File: config.mk
export PLATFORM = ihp-sg13g2
export DESIGN_NAME = pe_os_mac
export DESIGN_NICKNAME = d
export VERILOG_FILES = /design/src/rtl/pe_os_mac.sv
export SDC_FILE = /design/constraint.sdc
export NUM_CORES = 1
export LEC_CHECK = 0
export BUFFER_PORTS_ARGS = -buffer_cell sg13g2_buf_2
export CELL_PAD_IN_SITES_DETAIL_PLACEMENT = 0
export CELL_PAD_IN_SITES_GLOBAL_PLACEMENT = 1
export CORE_ASPECT_RATIO = 2
export CORE_MARGIN = 24
export CORE_UTILIZATION = 52
export DETAILED_ROUTE_END_ITERATION = 8
export MAX_ROUTING_LAYER = Metal4
export PLACE_DENSITY = 0.86
export SLEW_MARGIN = 15
export SYNTH_ARGS = -nofsm -noshare
export SYNTH_HDL_FRONTEND = slang
export SYNTH_SLANG_ARGS = --single-unit
File: constraint.sdc
create_clock -name i_clock -period 6.12 [get_ports i_clock]
set_input_delay 0 -clock i_clock [delete_from_list [all_inputs] [get_ports i_clock]]
set_output_delay 0 -clock i_clock [all_outputs]
set_load 0.1 [all_outputs]
File: src/rtl/pe_os_mac.sv
// Output-stationary MAC processing element: forwards operands one cycle later and accumulates
// a saturating dot product that is handed to a single-entry, non-blocking result register.
module pe_os_mac #(
    parameter int BW     = 8,
    parameter int ACC_W  = 20,
    parameter int CNT_W  = 8,
    parameter int SIGNED = 1
) (
    input  logic             i_clock,
    input  logic             i_reset,
    input  logic             i_valid,
    input  logic [BW-1:0]    i_activation,
    input  logic [BW-1:0]    i_weight,
    input  logic             i_last,
    input  logic             i_clear,
    input  logic             i_result_ready,
    output logic [BW-1:0]    o_activation,
    output logic [BW-1:0]    o_weight,
    output logic             o_valid,
    output logic             o_last,
    output logic [ACC_W-1:0] o_result,
    output logic             o_result_valid,
    output logic [CNT_W-1:0] o_result_count,
    output logic             o_result_sat,
    output logic             o_dropped
);
    localparam logic IS_SIGNED = (SIGNED != 0);

    logic             r_s1_valid, r_s1_last, r_s1_clear;
    logic [BW-1:0]    r_s1_act, r_s1_wgt;
    logic [ACC_W-1:0] r_acc, r_result;
    logic [CNT_W-1:0] r_cnt, r_res_cnt;
    logic             r_sat, r_start, r_res_sat, r_res_vld, r_dropped;

    logic [ACC_W-1:0] w_a_ext, w_w_ext, w_prod, w_clamp, w_acc_add, w_acc_nxt;
    logic [ACC_W:0]   w_sum;
    logic [CNT_W-1:0] w_cnt_nxt;
    logic             w_ovf, w_fresh, w_sat_nxt, w_load;

    always_ff @(posedge i_clock or posedge i_reset) begin
        if (i_reset) begin
            r_s1_valid <= 1'b0;
            r_s1_last  <= 1'b0;
            r_s1_clear <= 1'b0;
            r_s1_act   <= '0;
            r_s1_wgt   <= '0;
        end else begin
            r_s1_valid <= i_valid;
            r_s1_last  <= i_last;
            r_s1_clear <= i_clear;
            r_s1_act   <= i_activation;
            r_s1_wgt   <= i_weight;
        end
    end

    // Extending both operands to ACC_W first keeps the low ACC_W product bits exact in either mode.
    assign w_a_ext = {{(ACC_W-BW){IS_SIGNED & r_s1_act[BW-1]}}, r_s1_act};
    assign w_w_ext = {{(ACC_W-BW){IS_SIGNED & r_s1_wgt[BW-1]}}, r_s1_wgt};
    assign w_prod  = w_a_ext * w_w_ext;

    assign w_sum   = {IS_SIGNED & r_acc[ACC_W-1], r_acc} + {IS_SIGNED & w_prod[ACC_W-1], w_prod};
    assign w_ovf   = IS_SIGNED ? (w_sum[ACC_W] ^ w_sum[ACC_W-1]) : w_sum[ACC_W];
    assign w_clamp = !IS_SIGNED    ? '1 :
                     w_sum[ACC_W]  ? {1'b1, {(ACC_W-1){1'b0}}} :
                                     {1'b0, {(ACC_W-1){1'b1}}};
    assign w_acc_add = w_ovf ? w_clamp : w_sum[ACC_W-1:0];

    assign w_fresh   = r_start | r_s1_clear;
    assign w_acc_nxt = w_fresh ? w_prod : w_acc_add;
    assign w_cnt_nxt = w_fresh ? CNT_W'(1) : ((&r_cnt) ? r_cnt : r_cnt + CNT_W'(1));
    assign w_sat_nxt = w_fresh ? 1'b0 : (r_sat | w_ovf);
    assign w_load    = r_s1_valid & r_s1_last;

    always_ff @(posedge i_clock or posedge i_reset) begin
        if (i_reset) begin
            r_acc     <= '0;
            r_cnt     <= '0;
            r_sat     <= 1'b0;
            r_start   <= 1'b1;
            r_result  <= '0;
            r_res_cnt <= '0;
            r_res_sat <= 1'b0;
            r_res_vld <= 1'b0;
            r_dropped <= 1'b0;
        end else begin
            if (r_s1_valid) begin
                r_acc   <= w_acc_nxt;
                r_cnt   <= w_cnt_nxt;
                r_sat   <= w_sat_nxt;
                r_start <= r_s1_last;
            end else if (r_s1_clear) begin
                r_acc   <= '0;
                r_cnt   <= '0;
                r_sat   <= 1'b0;
                r_start <= 1'b1;
            end
            // A new result always wins; an unaccepted one it replaces is flagged as lost.
            if (w_load) begin
                r_result  <= w_acc_nxt;
                r_res_cnt <= w_cnt_nxt;
                r_res_sat <= w_sat_nxt;
                r_res_vld <= 1'b1;
                if (r_res_vld && !i_result_ready)
                    r_dropped <= 1'b1;
            end else if (i_result_ready) begin
                r_res_vld <= 1'b0;
            end
        end
    end

    assign o_activation   = r_s1_act;
    assign o_weight       = r_s1_wgt;
    assign o_valid        = r_s1_valid;
    assign o_last         = r_s1_last;
    assign o_result       = r_result;
    assign o_result_valid = r_res_vld;
    assign o_result_count = r_res_cnt;
    assign o_result_sat   = r_res_sat;
    assign o_dropped      = r_dropped;

endmodule

# After elaboration in Yosys (flattened, before gate mapping)
# Index checks and enable logic that the tools add are counted.
# totals
ff_bits	80
input_bits	22
output_inout_bits	49
elab_cells	43
# op_classes
addsub	2
multipliers	1
mux	16
bitwise_logic	4
reduce_logical	6
# op_table
op	n
2-to-1 mux 20 bit	5
2-to-1 mux 8 bit	4
adder 20 x 16 -> 21 bit	1
multiplier 8 x 8 -> 16 bit	1
adder 8 x 1 -> 8 bit (second input constant)	1
AND reduction 8 bit	1
2-to-1 mux 1 bit	7
nonzero test 2 bit	2
bitwise OR 1 bit	2
AND reduction 2 bit	1
AND 1 bit	1
logical AND 1 bit	1
zero test 1 bit	1
XOR 1 bit	1

# Logic depth before layout (Yosys ltp)
# Gate-level depths: netlist of run 1.
# logic_depth
ltp_word	6
mapped_depth	31
depth_no_buf	21

# Least setup slack after synthesis of run 1
# OpenSTA, ideal clock, no wires.
# synth_timing
kind	register to register
start	reg r_s1_wgt[5] (netlist: o_weight[5])
end	reg r_result[13] (netlist: o_result[13])
setup_ps	121
t_arrival_ps	3939
required_time_ps	5999
setup_slack_ps	2060
path_stages_with_launch	30
path_buffers	8
synth_period_minus_slack_ps	4060
cell_sequence	dfrbpq_1 buf_8 buf_4 nand2_1 and2_1 o21ai_1 xnor2_1 xnor2_1 mux2_1 nor2_1 xnor2_1 buf_4 mux2_1 nor4_1 o21ai_1 buf_4 mux2_1 nand4_1 xnor2_1 nand3_1 a21o_1 buf_8 a21o_2 buf_8 and4_1 buf_8 buf_16 nor3_1 nor4_2 a21o_1
# synth_between
elab_chain_len	5
elab_cells_between_ends	6
cone_classes	1 x add/sub; 1 x mul; 3 x mux; 1 x bitwise
# synth_lines
element	line	source
start, declared	30	logic [BW-1:0] r_s1_act, r_s1_wgt;
start signal, assigned	52	r_s1_wgt <= i_weight;
multiplier 8 x 8 -> 16 bit *	59	assign w_prod = w_a_ext * w_w_ext;
adder 20 x 16 -> 21 bit	61	assign w_sum = {IS_SIGNED & r_acc[ACC_W-1], r_acc} + {IS_SIGNED & w_prod[ACC_W-1], w_prod};
2-to-1 mux 20 bit or XOR 1 bit (tied branches)	64, 62	
2-to-1 mux 20 bit	66	assign w_acc_add = w_ovf ? w_clamp : w_sum[ACC_W-1:0];
2-to-1 mux 20 bit *	69	assign w_acc_nxt = w_fresh ? w_prod : w_acc_add;
end signal, assigned	99	r_result <= w_acc_nxt;
end, declared	31	logic [ACC_W-1:0] r_acc, r_result;
# Mark *: on every way between the ends. The rest lies on a longest branch, timed or not.
# A chain may end at the register's enable or synchronous reset.

# Worst setup path in the final report of run 1
# layout_timing
start	reg r_s1_wgt[2] (netlist: o_weight[2])
end	reg r_acc[0]
# layout_between
elab_chain_len	6
elab_cells_between_ends	7
cone_classes	1 x add/sub; 1 x mul; 4 x mux; 1 x bitwise
# layout_lines
element	line	source
multiplier 8 x 8 -> 16 bit *	59	
adder 20 x 16 -> 21 bit *	61	
2-to-1 mux 20 bit or XOR 1 bit (tied branches)	64, 62	
2-to-1 mux 20 bit *	66	
2-to-1 mux 20 bit *	69	
2-to-1 mux 20 bit *	86	if (r_s1_valid) begin
end signal, assigned	87	r_acc <= w_acc_nxt;
end, declared	31	
# Marks and branches as above.

==> results of run 1 <==
[cell usage in the layout, fill, tap and decap left out, types with 8 or more instances in the layout]
cell type,n
a21o_1,36
a21oi_1,95
a221oi_1,24
a22oi_1,36
and2_1,40
and3_1,12
buf_1,102
buf_16,16
buf_2,70
dfrbpq_1,80
dlygate4sd3_1,20
inv_1,49
mux2_1,34
nand2_1,147
nand2b_1,50
nand3_1,35
nand3b_1,12
nand4_1,33
nor2_1,79
nor2b_1,30
nor3_1,44
nor4_1,10
o21ai_1,130
or2_1,23
or3_1,8
xnor2_1,95
xor2_1,36
[final cells by class]
type                            count  area, sq um
Fill cell                        1787        13300
Clock buffer                       17          749
Timing Repair Buffer              192         1700
Inverter                           49          267
Sequential cell                    80         3920
Multi-Input combinational cell   1033        10600
[critical path: cells and delay by family (launching register included)]
kind / cells / cell delay, ns
compound gates: 11 / 1.88
xor+xnor: 4 / 0.65
buf+inv: 3 / 0.60
flops: 1 / 0.29
simple gates: 5 / 1.11
[sequential cells by signal (all words and copies together), names as in the netlist, 8 cells and up]
signal / count
o_weight: 8
r_cnt: 8
r_acc: 20
o_result: 20
o_result_count: 8
o_activation: 8
[path summary, 6_finish.rpt]
kind	start	end	slack (ns)
worst max-delay path	o_weight[2]	r_acc[0]	1.46
worst min-delay path	i_reset	o_weight[1]	0.06
worst max register to register	o_weight[2]	r_acc[0]	1.46
worst min register to register	o_result_count[2]	o_result_count[2]	0.28
max in group asynchronous	i_reset	r_cnt[3]	4.95
min in group i_clock	i_weight[3]	o_weight[3]	0.16
[power breakdown]
group	total, uW	internal, uW	switching, uW
logic	1660	629	1030
clock network	569	391	178
registers	928	864	64.4
[routing by layer]
metal	routed length [microns]	share of wire [%]	track usage (%)	vias up
Metal5	0	0	-	-
Metal1	-	-	-	4634
Metal3	11400	36	10.6	265
Metal4	1660	5.2	0.179	0
Metal2	18700	59	23.4	3978
[cells by family (layout without fill, tap and decap cells)]
family / after synthesis / after routing / synth area share [%]
xor gates and xnor gates: 131 / 131 / 11.8
and+or+nand+nor: 544 / 544 / 29.9
muxes: 34 / 34 / 3.82
DFF: 80 / 80 / 24.3
AOI/OAI and AO/OA: 324 / 324 / 20.3
buffers and inverters: 159 / 258 / 9.90
[per-stage QoR]
step,util [%],power (uW)
2_1_floorplan,-,2380
3_3_place_gp,53.0,2560
3_5_place_dp,53.0,2590
4_1_cts,56.6,3170
5_1_grt,56.6,3380
6_report,56.6,3160
==> results.md, run 1 <==
- CP Cell Sequence: buf_1 -> nand4_1 -> xor2_1 -> xnor2_1 -> xnor2_1 -> a221oi_1 -> a221oi_1 -> nor4_1 -> or4_1 -> a22oi_1 -> o21ai_1 -> xnor2_1 -> a22oi_1 -> nand4_1 -> a21oi_1 -> a21o_1 -> a21o_2 -> and4_1 -> buf_1 -> buf_1 -> a21oi_1 -> o21ai_1 -> a21o_1
- Max Cap Viol: 0
- H-Tree Level Count: 4
- Failing checks: max-fanout violations
- Hold/Removal Path Class: in -> async
- Dpl ws: about 1.5 ns
- CP endpoint kind: flip-flop
- Period utilisation layout: around three quarters
- Final wirelength: 31800 microns
- RSZ-0062 raised after global routing: false
- Slew HR: 80.1%
- TritonCTS Buffers: 17
- Starting Density: around 53%
- Cell variety after synth: 37
- Tapcell Cnt: 0
- Crit start category: flip-flop
- CP arrival: 4.84 ns
- DRT Pass-1 Iters: 5
- Post-CTS Hold Fix Bufs: 20
- Chip height: 297 microns
- Ratio of cells with drive above 1 in the final layout: 7.51%
- Fmax: approximately 0.21 GHz
- # resized after CTS: 0
- CTS tree: built
- # DRC: 0
- Leak: 0.910 uW
- Placed Cells incl. Taps: ~1.3k
- Area after DPL: 16200 sq um
- Max-fanout violation count: 1
- Yosys reg bits: 80
- Vias in the first global route: about 8.2k
- Post-DRT Antenna Nets: 0
- Global-route wire length before repair: 50700 microns
- R2r worst-path depth: 23
- Crit Path Class: reg -> reg
- Inserted Diodes: 0
- Clk Latency, worst-skew pair: 0.30 ns
- Slew at the pin with the worst max-slew slack: ~0.50 ns
- Clock transition at path regs: 0.03 ns
- Top cells by area, synth: dfrbpq_1, xnor2_1, o21ai_1
- Core Rows: 65
- Buffers on Ports: 70
- Chip width: 173 microns
- Clock skew: 0.0154 ns
- Final hold slack: roughly 0.06 ns
- Share of the synthesized area in the top cell type: ~24%
- Fin cells: 1371
- Initial antenna violation count: 0
- Avg Inst Size Synth: 12.7 sq um
- Largest stage delay, worst path: 0.34 ns
- Status: complete, but fails checks
- Total core area: slightly above 30000 sq um
- Root Buffer: buf_8
- GP Congestion: between 0.6 and 0.7
- Detailed placement HPWL: 26000 microns
- CP required: 6.30 ns
- Area leader, netlist: dfrbpq_1
- P&R area growth vs syn: 6.93%
- Tmin final: 4.66 ns
- I/O Pins: between 70 and 80
- Final Setup Violations: 0
- Final TNS setup: 0 ns
- Slowest cell on the critical path: nand4_1
- GRT overflow: 0
- Worst-case clock buffer depth: 2
- Gr usage total: 11.3%
- Synth warn: 1
- DIE AREA: 51300 sq um
- Pin count of the biggest net entering global routing: 17
- Hold Vio Cnt, Final: 0
- Nets: 1395
- Detailed Route Iter0 Violations: roughly 560
- Power density over cell area: around 180 nW/um^2
- Max-slew violation count: 0
- Vias: roughly 9k
- Syn Nets: 1294
- VDD IR-drop max: around 6400 uV
- Post-Syn Area: 16200 sq um
- Ys flop type: dfrbpq_1
- Crit Path Max Fanout: 8
- Most common cell in the netlist: nand2_1
- Synth top cells by count: nand2_1, o21ai_1, a21oi_1, xnor2_1, dfrbpq_1
- Setup ws final: 1.46 ns
- CTS Sinks: 80
- Post-CTS setup buffer count: 0
- Post-synthesis cell count: 1272
- DR vias/cell: ~6.5
- Final instance area: approximately 17000 sq um
- Routed len/inst: 23.2 microns
- Seq/Total Area, Yosys: 24.3%
Power figures use the tool's default switching activity.
==> run 2: changes to the inputs <==
--- a/config.mk
+++ b/config.mk
@@ -10,10 +10,10 @@
 export CELL_PAD_IN_SITES_GLOBAL_PLACEMENT = 1
 export CORE_ASPECT_RATIO = 2
 export CORE_MARGIN = 24
-export CORE_UTILIZATION = 52
+export CORE_UTILIZATION = 44
 export DETAILED_ROUTE_END_ITERATION = 8
 export MAX_ROUTING_LAYER = Metal4
-export PLACE_DENSITY = 0.86
+export PLACE_DENSITY = 0.77
 export SLEW_MARGIN = 15
 export SYNTH_ARGS = -nofsm -noshare
 export SYNTH_HDL_FRONTEND = slang
==> constraint.sdc (replaced) <==
create_clock -name i_clock -period 4.05 [get_ports i_clock]
set_input_delay 0 -clock i_clock [delete_from_list [all_inputs] [get_ports i_clock]]
set_output_delay 0 -clock i_clock [all_outputs]
set_load 0.1 [all_outputs]
==> run 2 against run 1 <==
Compared with the run above: the run still ends with max-fanout violations unresolved; hold slack improved by 0.070 ns; setup slack lost 1.2 ns; clock skew grew 0.0045 ns; largest cell class unchanged.
==> results.md, run 2 (same netlist as run 1, synthesis figures left out) <==
- I/O Pins: 71 (unchanged)
- Period utilisation layout: 93.4% (+17 points)
- Post-DRT Antenna Nets: 0 (unchanged)
- Area after DPL: 16900 sq um (+4.2%)
- CP required: 4.23 ns (-2.07 ns)
- Clk Latency, worst-skew pair: 0.31 ns (about the same)
- DRT Pass-1 Iters: 5 (unchanged)
- Inserted Diodes: 0 (unchanged)
- Leak: 1.19 uW (+31%)
- Commonest non-fill, non-tap cell in the layout: buf_1
- Clock transition at path regs: 0.03 ns (about the same)
- VDD IR-drop max: 5800 uV (-9.3%)
- Power density over cell area: 272 nW/um^2 (+49%)
- Crit start category: flip-flop
- Max-fanout violation count: 1 (unchanged)
- Chip width: 183 microns (+6.3%)
- P&R area growth vs syn: 16.5%
- GP Congestion: 0.655 (+7.7%)
- CTS tree: built
- H-Tree Level Count: 4 (unchanged)
- Slew at the pin with the worst max-slew slack: 0.569 ns (+0.0712 ns)
- CTS Sinks: 80 (unchanged)
- Tapcell Cnt: 0 (unchanged)
- Failing checks: max-fanout violations
- Fmax: 0.264 GHz (+23%)
- Crit Path Max Fanout: 8 (unchanged)
- Buffers on Ports: 70 (unchanged)
- Vias: 9431 (+6.2%)
- Status: complete, but fails checks
- Initial antenna violation count: 0 (unchanged)
- Crit Path Class: reg -> reg
- Gr usage total: 10.8% (-0.47 points)
- RR Endpoint: o_result[13]
- Pin count of the biggest net entering global routing: 17 (unchanged)
- Detailed Route Iter0 Violations: 599 (+6.2%)
- Global-route wire length before repair: 54500 microns (+7.4%)
- Tmin final: 3.78 ns (-0.873 ns)
- Max Cap Viol: 0 (unchanged)
- Nets: 1543 (+11%)
- DR vias/cell: 6.21 (-4.1%)
- Routed len/inst: 23.2 microns (about the same)
- GRT overflow: 0 (unchanged)
- R2R Path Start: o_activation[2]
- Vias in the first global route: 8558 (+4.5%)
- # DRC: 0 (unchanged)
- TritonCTS Buffers: 17 (unchanged)
- Clock skew: 0.0198 ns (+0.00449 ns)
- Final Setup Violations: 0 (unchanged)
- Most frequent cells in the layout: buf_1, nand2_1, o21ai_1
- Final instance area: 18800 sq um (+8.9%)
- Root Buffer: buf_8
- Starting Density: 44.5% (-8.4 points)
- Hold Vio Cnt, Final: 0 (unchanged)
- CP endpoint kind: flip-flop
- Max-slew violation count: 0 (unchanged)
- WL Metal2: 20700 microns (+11%)
- R2R setup slack: 0.27 ns (-1.20 ns)
- Detailed placement HPWL: 28300 microns (+9.0%)
- Chip height: 319 microns (+7.3%)
- DIE AREA: 58500 sq um (+14%)
- Placed Cells incl. Taps: 1411 (+5.8%)
- Total core area: 36300 sq um (+19%)
- Metal3 routed WL: 12400 microns (+8.1%)
- Final TNS setup: 0 ns (unchanged)
- Slew HR: 77.3% (-2.8 points)
- Core Rows: 71 (+9.2%)
- R2r worst-path depth: 27 (+17%)
- Ratio of cells with drive above 1 in the final layout: 13.6% (+6.1 points)
- Fin cells: 1519 (+11%)
- Final hold slack: 0.131 ns (+0.0697 ns)
- CP arrival: 3.96 ns (-0.88 ns)
- Hold/Removal Path Class: in -> async
- Final wirelength: 35200 microns (+11%)
- WL Metal4: 2120 microns (+28%)
- Worst-case clock buffer depth: 2 (unchanged)
-- run 2: cell types whose count changed in the layout (fill, tap and decap cells not counted), moves of 4 or more --
cell / previous run / this run
buf_2: 70 / 118
nand2_2: 6 / 13
nand2_1: 147 / 140
buf_8: 1 / 11
a21oi_1: 95 / 91
nor3_2: 1 / 7
buf_1: 102 / 184
dfrbpq_2: 0 / 12
buf_4: 0 / 8
dfrbpq_1: 80 / 68
a21oi_2: 2 / 6
nor3_1: 44 / 38
-- run 2: what timing repair did --
item	in CTS	in global routing
setup buffers	5	66
hold buffers	20	0
pin swaps	5	80
hold endpoints to repair	21	0
gates resized for setup	1	82
endpoints found under the setup margin	24	42
-- run 2: worst max-delay path: stages, from the launching register on --
cell,delay (ns)
dfrbpq_2,0.24
buf_2,0.14
nand2_2,0.10
and2_1,0.10
o21ai_1,0.09
buf_2,0.12
xnor2_1,0.12
xnor2_1,0.17
mux2_1,0.22
nor2_1,0.10
xnor2_1,0.16
buf_1,0.12
buf_1,0.14
a221oi_1,0.11
nor3_1,0.15
nand3_1,0.17
buf_1,0.10
nand3_1,0.06
nand3b_1,0.14
nor3_1,0.15
a21oi_1,0.07
o21ai_1,0.12
a21o_2,0.11
and4_2,0.26
buf_2,0.12
nor3_1,0.05
nor4_2,0.14
a21o_1,0.09
-- run 2: cell type report --
| class | instances | area, sq um |
|---|---|---|
| Clock buffer | 17 | 749 |
| Fill cell | 2205 | 17500 |
| Inverter | 49 | 267 |
| Multi-Input combinational cell | 1033 | 10800 |
| Sequential cell | 80 | 3940 |
| Timing Repair Buffer | 340 | 3080 |
-- run 2: worst max-delay path by stage --
stage                          startpoint  depth (start not counted)      endpoint  slack (ns)
after floorplan               o_weight[5]                         29  o_result[13]        0.02
after global placement        o_weight[5]                         25      r_acc[7]       -0.01
after detailed placement  o_activation[1]                         24      r_acc[0]       -0.09
after CTS                 o_activation[2]                         23     r_acc[16]        0.02
after global routing          o_weight[4]                         28     r_acc[15]       -0.05
final                     o_activation[2]                         27  o_result[13]        0.27
-- run 2: through the flow --
stage               worst slack (ns)  power (uW)  utilization, %
floorplan                     0.0201        3590               -
global placement             -0.0149        4010            46.5
detailed placement           -0.0856        4050            46.5
CTS                           0.0237        4960            49.6
global route                 -0.0484        5480            51.8
finish                         0.266        5120            51.8
-- run 2: metal layers --
layer / GRT usage [%] / share of wire [%] / vias up
Metal1: - / - / 4942
Metal3: 9.84 / 35 / 301
Metal4: 0.189 / 6.0 / 0
Metal5: - / 0 / -
Metal2: 22.7 / 59 / 4188
-- run 2: power breakdown --
group / switching, uW / total [uW] / internal (uW)
Sequential: 95.9 / 1400 / 1310
Clock: 269 / 861 / 591
Combinational: 1680 / 2860 / 1180
Total: 2040 / 5120 / 3080
==> run 3: changes to the inputs <==
--- a/config.mk
+++ b/config.mk
@@ -12,7 +12,6 @@
 export CORE_MARGIN = 24
 export CORE_UTILIZATION = 44
 export DETAILED_ROUTE_END_ITERATION = 8
-export MAX_ROUTING_LAYER = Metal4
 export PLACE_DENSITY = 0.77
 export SLEW_MARGIN = 15
 export SYNTH_ARGS = -nofsm -noshare
==> run 3 against run 2 <==
Compared with the run above: the run still ends with max-fanout violations unresolved; total power is 0.23% lower; fmax is 1.2% lower; clock power hardly changed; critical path depth stayed put; register-to-register slack worse by 0.05 ns; utilization hardly changed; sequential power hardly changed; non-clock buffer count stayed put; global-route usage is 3.0 points lower; critical path type unchanged.
==> results.md, run 3 (same netlist as run 1, synthesis figures left out) <==
- VDD IR-drop max: 5720 uV (-1.4%)
- Chip width: 183 microns (unchanged)
- Detailed placement HPWL: 28300 microns (unchanged)
- DIE AREA: 58500 sq um (unchanged)
- Final wirelength: 35000 microns (-0.36%)
- RSZ-0062 raised after global routing: true
- CTS Sinks: 80 (unchanged)
- Total core area: 36300 sq um (unchanged)
- Vias: 9449 (+0.19%)
- Final Setup Violations: 0 (unchanged)
- Core Rows: 71 (unchanged)
- Nets: 1543 (unchanged)
- Fmax: 0.261 GHz (-1.2%)
- Root Buffer: buf_8
- Gr usage total: 7.84% (-3.0 points)
- Final hold slack: 0.134 ns (+0.00272 ns)
- Slowest cell on the critical path: and4_2
- Crit start category: flip-flop
- Power density over cell area: 271 nW/um^2 (-0.30%)
- Critical path buffers and inverters: 6 (unchanged)
- Routed len/inst: 23.1 microns (-0.36%)
- TritonCTS Buffers: 17 (unchanged)
- Inserted Diodes: 0 (unchanged)
- H-Tree Level Count: 4 (unchanged)
- Slew at the pin with the worst max-slew slack: 0.564 ns (-0.00569 ns)
- CTS tree: built
- NetSw: 2040 uW (-0.26%)
- GRT overflow: 0 (unchanged)
- Most frequent cells in the layout: buf_1, nand2_1, o21ai_1
- Max Cap Viol: 0 (unchanged)
- Detailed Route Iter0 Violations: 662 (+11%)
- Status: complete, but fails checks
- CP required: 4.23 ns (about the same)
- P&R area growth vs syn: 16.6% (about the same)
- CP arrival: 4.01 ns (+0.05 ns)
- Crit Path Max Fanout: 8 (unchanged)
- Global-route wire length before repair: 54400 microns (-0.23%)
- Clk pwr share: 16.9% (about the same)
- Buffers on Ports: 70 (unchanged)
- Clock skew: 0.0205 ns (+0.000677 ns)
- Max-slew violation count: 0 (unchanged)
- Int Pwr: 3080 uW (-0.22%)
- Chip height: 319 microns (unchanged)
- GP Congestion: 0.528 (-19%)
- Largest stage delay, worst path: 0.27 ns (about the same)
- Hold Vio Cnt, Final: 0 (unchanged)
- Post-DRT Antenna Nets: 0 (unchanged)
- Slew HR: 77.5% (+0.23 points)
- Tmin final: 3.83 ns (+0.0471 ns)
- I/O Pins: 71 (unchanged)
- Max-fanout violation count: 1 (unchanged)
- Commonest non-fill, non-tap cell in the layout: buf_1
- Clk Latency, worst-skew pair: 0.31 ns (about the same)
- Filler cells: 2201 (-0.18%)
- CP endpoint kind: flip-flop
- # DRC: 0 (unchanged)
- Worst-case clock buffer depth: 2 (unchanged)
- Pin count of the biggest net entering global routing: 17 (unchanged)
- Part of the power in combinational logic: 55.7% (about the same)
- Tapcell Cnt: 0 (unchanged)
- R2R setup slack: 0.22 ns (-0.05 ns)
- Period utilisation layout: 94.6% (+1.2 points)
- Ratio of cells with drive above 1 in the final layout: 13.6% (-0.066 points)
- Crit Path Class: reg -> reg
- Leak: 1.19 uW (about the same)
- Largest delay contributor family on the critical path: simple AND/OR/NAND/NOR gates
- Hold/Removal Path Class: in -> async
- Sw Share: 39.8% (about the same)
- Starting Density: 44.5% (unchanged)
- DR vias/cell: 6.22 (+0.19%)
- DRT Pass-1 Iters: 5 (unchanged)
- Clock transition at path regs: 0.03 ns (about the same)
- Initial antenna violation count: 0 (unchanged)
- Tot Pwr: 5110 uW (-0.23%)
- Vias in the first global route: 8526 (-0.37%)
- Failing checks: max-fanout violations
- Sequential power share: 27.5% (about the same)
==> run 3: cell count changes in the layout (fill, tap and decap cells not counted) <==
cell,delta
a21oi_1,-2
a21oi_2,+2
buf_2,-1
buf_8,+1
dfrbpq_1,+2
dfrbpq_2,-2
nand2b_1,+1
nand2b_2,-1
nor2_1,-1
nor2_2,+1
nor3_1,+1
nor3_2,-1
==> run 3: worst reg2reg max path, stage delays in order, from the launching register on <==
cell and delay [ns]:
dfrbpq_2 0.24, buf_2 0.14, nand2_2 0.11, and2_1 0.11, o21ai_1 0.09, buf_2 0.12
xnor2_1 0.12, xnor2_1 0.18, mux2_1 0.22, nor2_1 0.10, xnor2_1 0.16, buf_1 0.11
and4_1 0.14, nor4_2 0.05, o21ai_1 0.26, buf_1 0.13, a21o_1 0.07, nand4_1 0.13
xnor2_1 0.13, buf_2 0.10, a21oi_2 0.07, a21o_2 0.12, a21o_2 0.13, and4_2 0.27
buf_2 0.12, nor3_1 0.05, nor4_2 0.14, a21o_1 0.09
==> run 3: path summary, 6_finish.rpt <==
kind	from	end	depth (start not counted)
max	o_activation[2]	o_result[13]	27
max reg2reg	o_activation[2]	o_result[13]	27
min reg2reg	o_dropped	o_dropped	2
max in group asynchronous	i_reset	r_acc[16]	6
min	i_reset	r_acc[7]	3
min in group i_clock	i_weight[7]	o_weight[7]	2
==> run 3: area by class of cell <==
| cell class | count | area (sq um) | share of cell area (%) |
|---|---|---|---|
| timing repair buffer | 340 | 3100 | 16.5 |
| multi-input combinational | 1033 | 10800 | 57.2 |
| inverter | 49 | 267 | 1.42 |
| sequential | 80 | 3940 | 20.9 |
| clock buffer | 17 | 749 | 3.98 |
==> run 3: through the flow <==
stage	area (sq um)	setup slack, ns	utilization, %	instances	TNS, ns
6_report	18800	0.219	51.8	1519	0
5_1_grt	18800	-0.0606	51.8	1519	-1.22
4_1_cts	18000	0.0237	49.6	1453	0
3_5_place_dp	16900	-0.0856	46.5	1411	-1.26
3_3_place_gp	16900	-0.0149	46.5	1411	-0.102
2_1_floorplan	16200	0.0201	-	1272	0
==> run 3: metal layers <==
metal	part of all wire, %	vias up	wire length (microns)	GRT usage [%]
Metal3	35	285	12300	9.84
Metal2	59	4218	20600	22.8
Metal1	-	4946	-	-
Metal4	6.1	0	2140	0.189
Metal5	0	-	0	0
==> run 3: timing repair <==
action / 4_1_cts / 5_1_grt
pin swaps: 5 / 83
setup buffers: 5 / 66
hold endpoints to repair: 21 / 0
gates resized for setup: 1 / 83
setup endpoints to repair: 24 / 42
hold buffers: 20 / 0
==> run 3: power by group through the flow <==
stage	Sequential (uW)	Combinational, uW	Clock [uW]
after floorplan	1710	1890	0
after global placement	1410	2600	0
after detailed placement	1410	2640	0
after CTS	1410	2670	879
after global routing	1430	3130	912
final	1400	2850	862
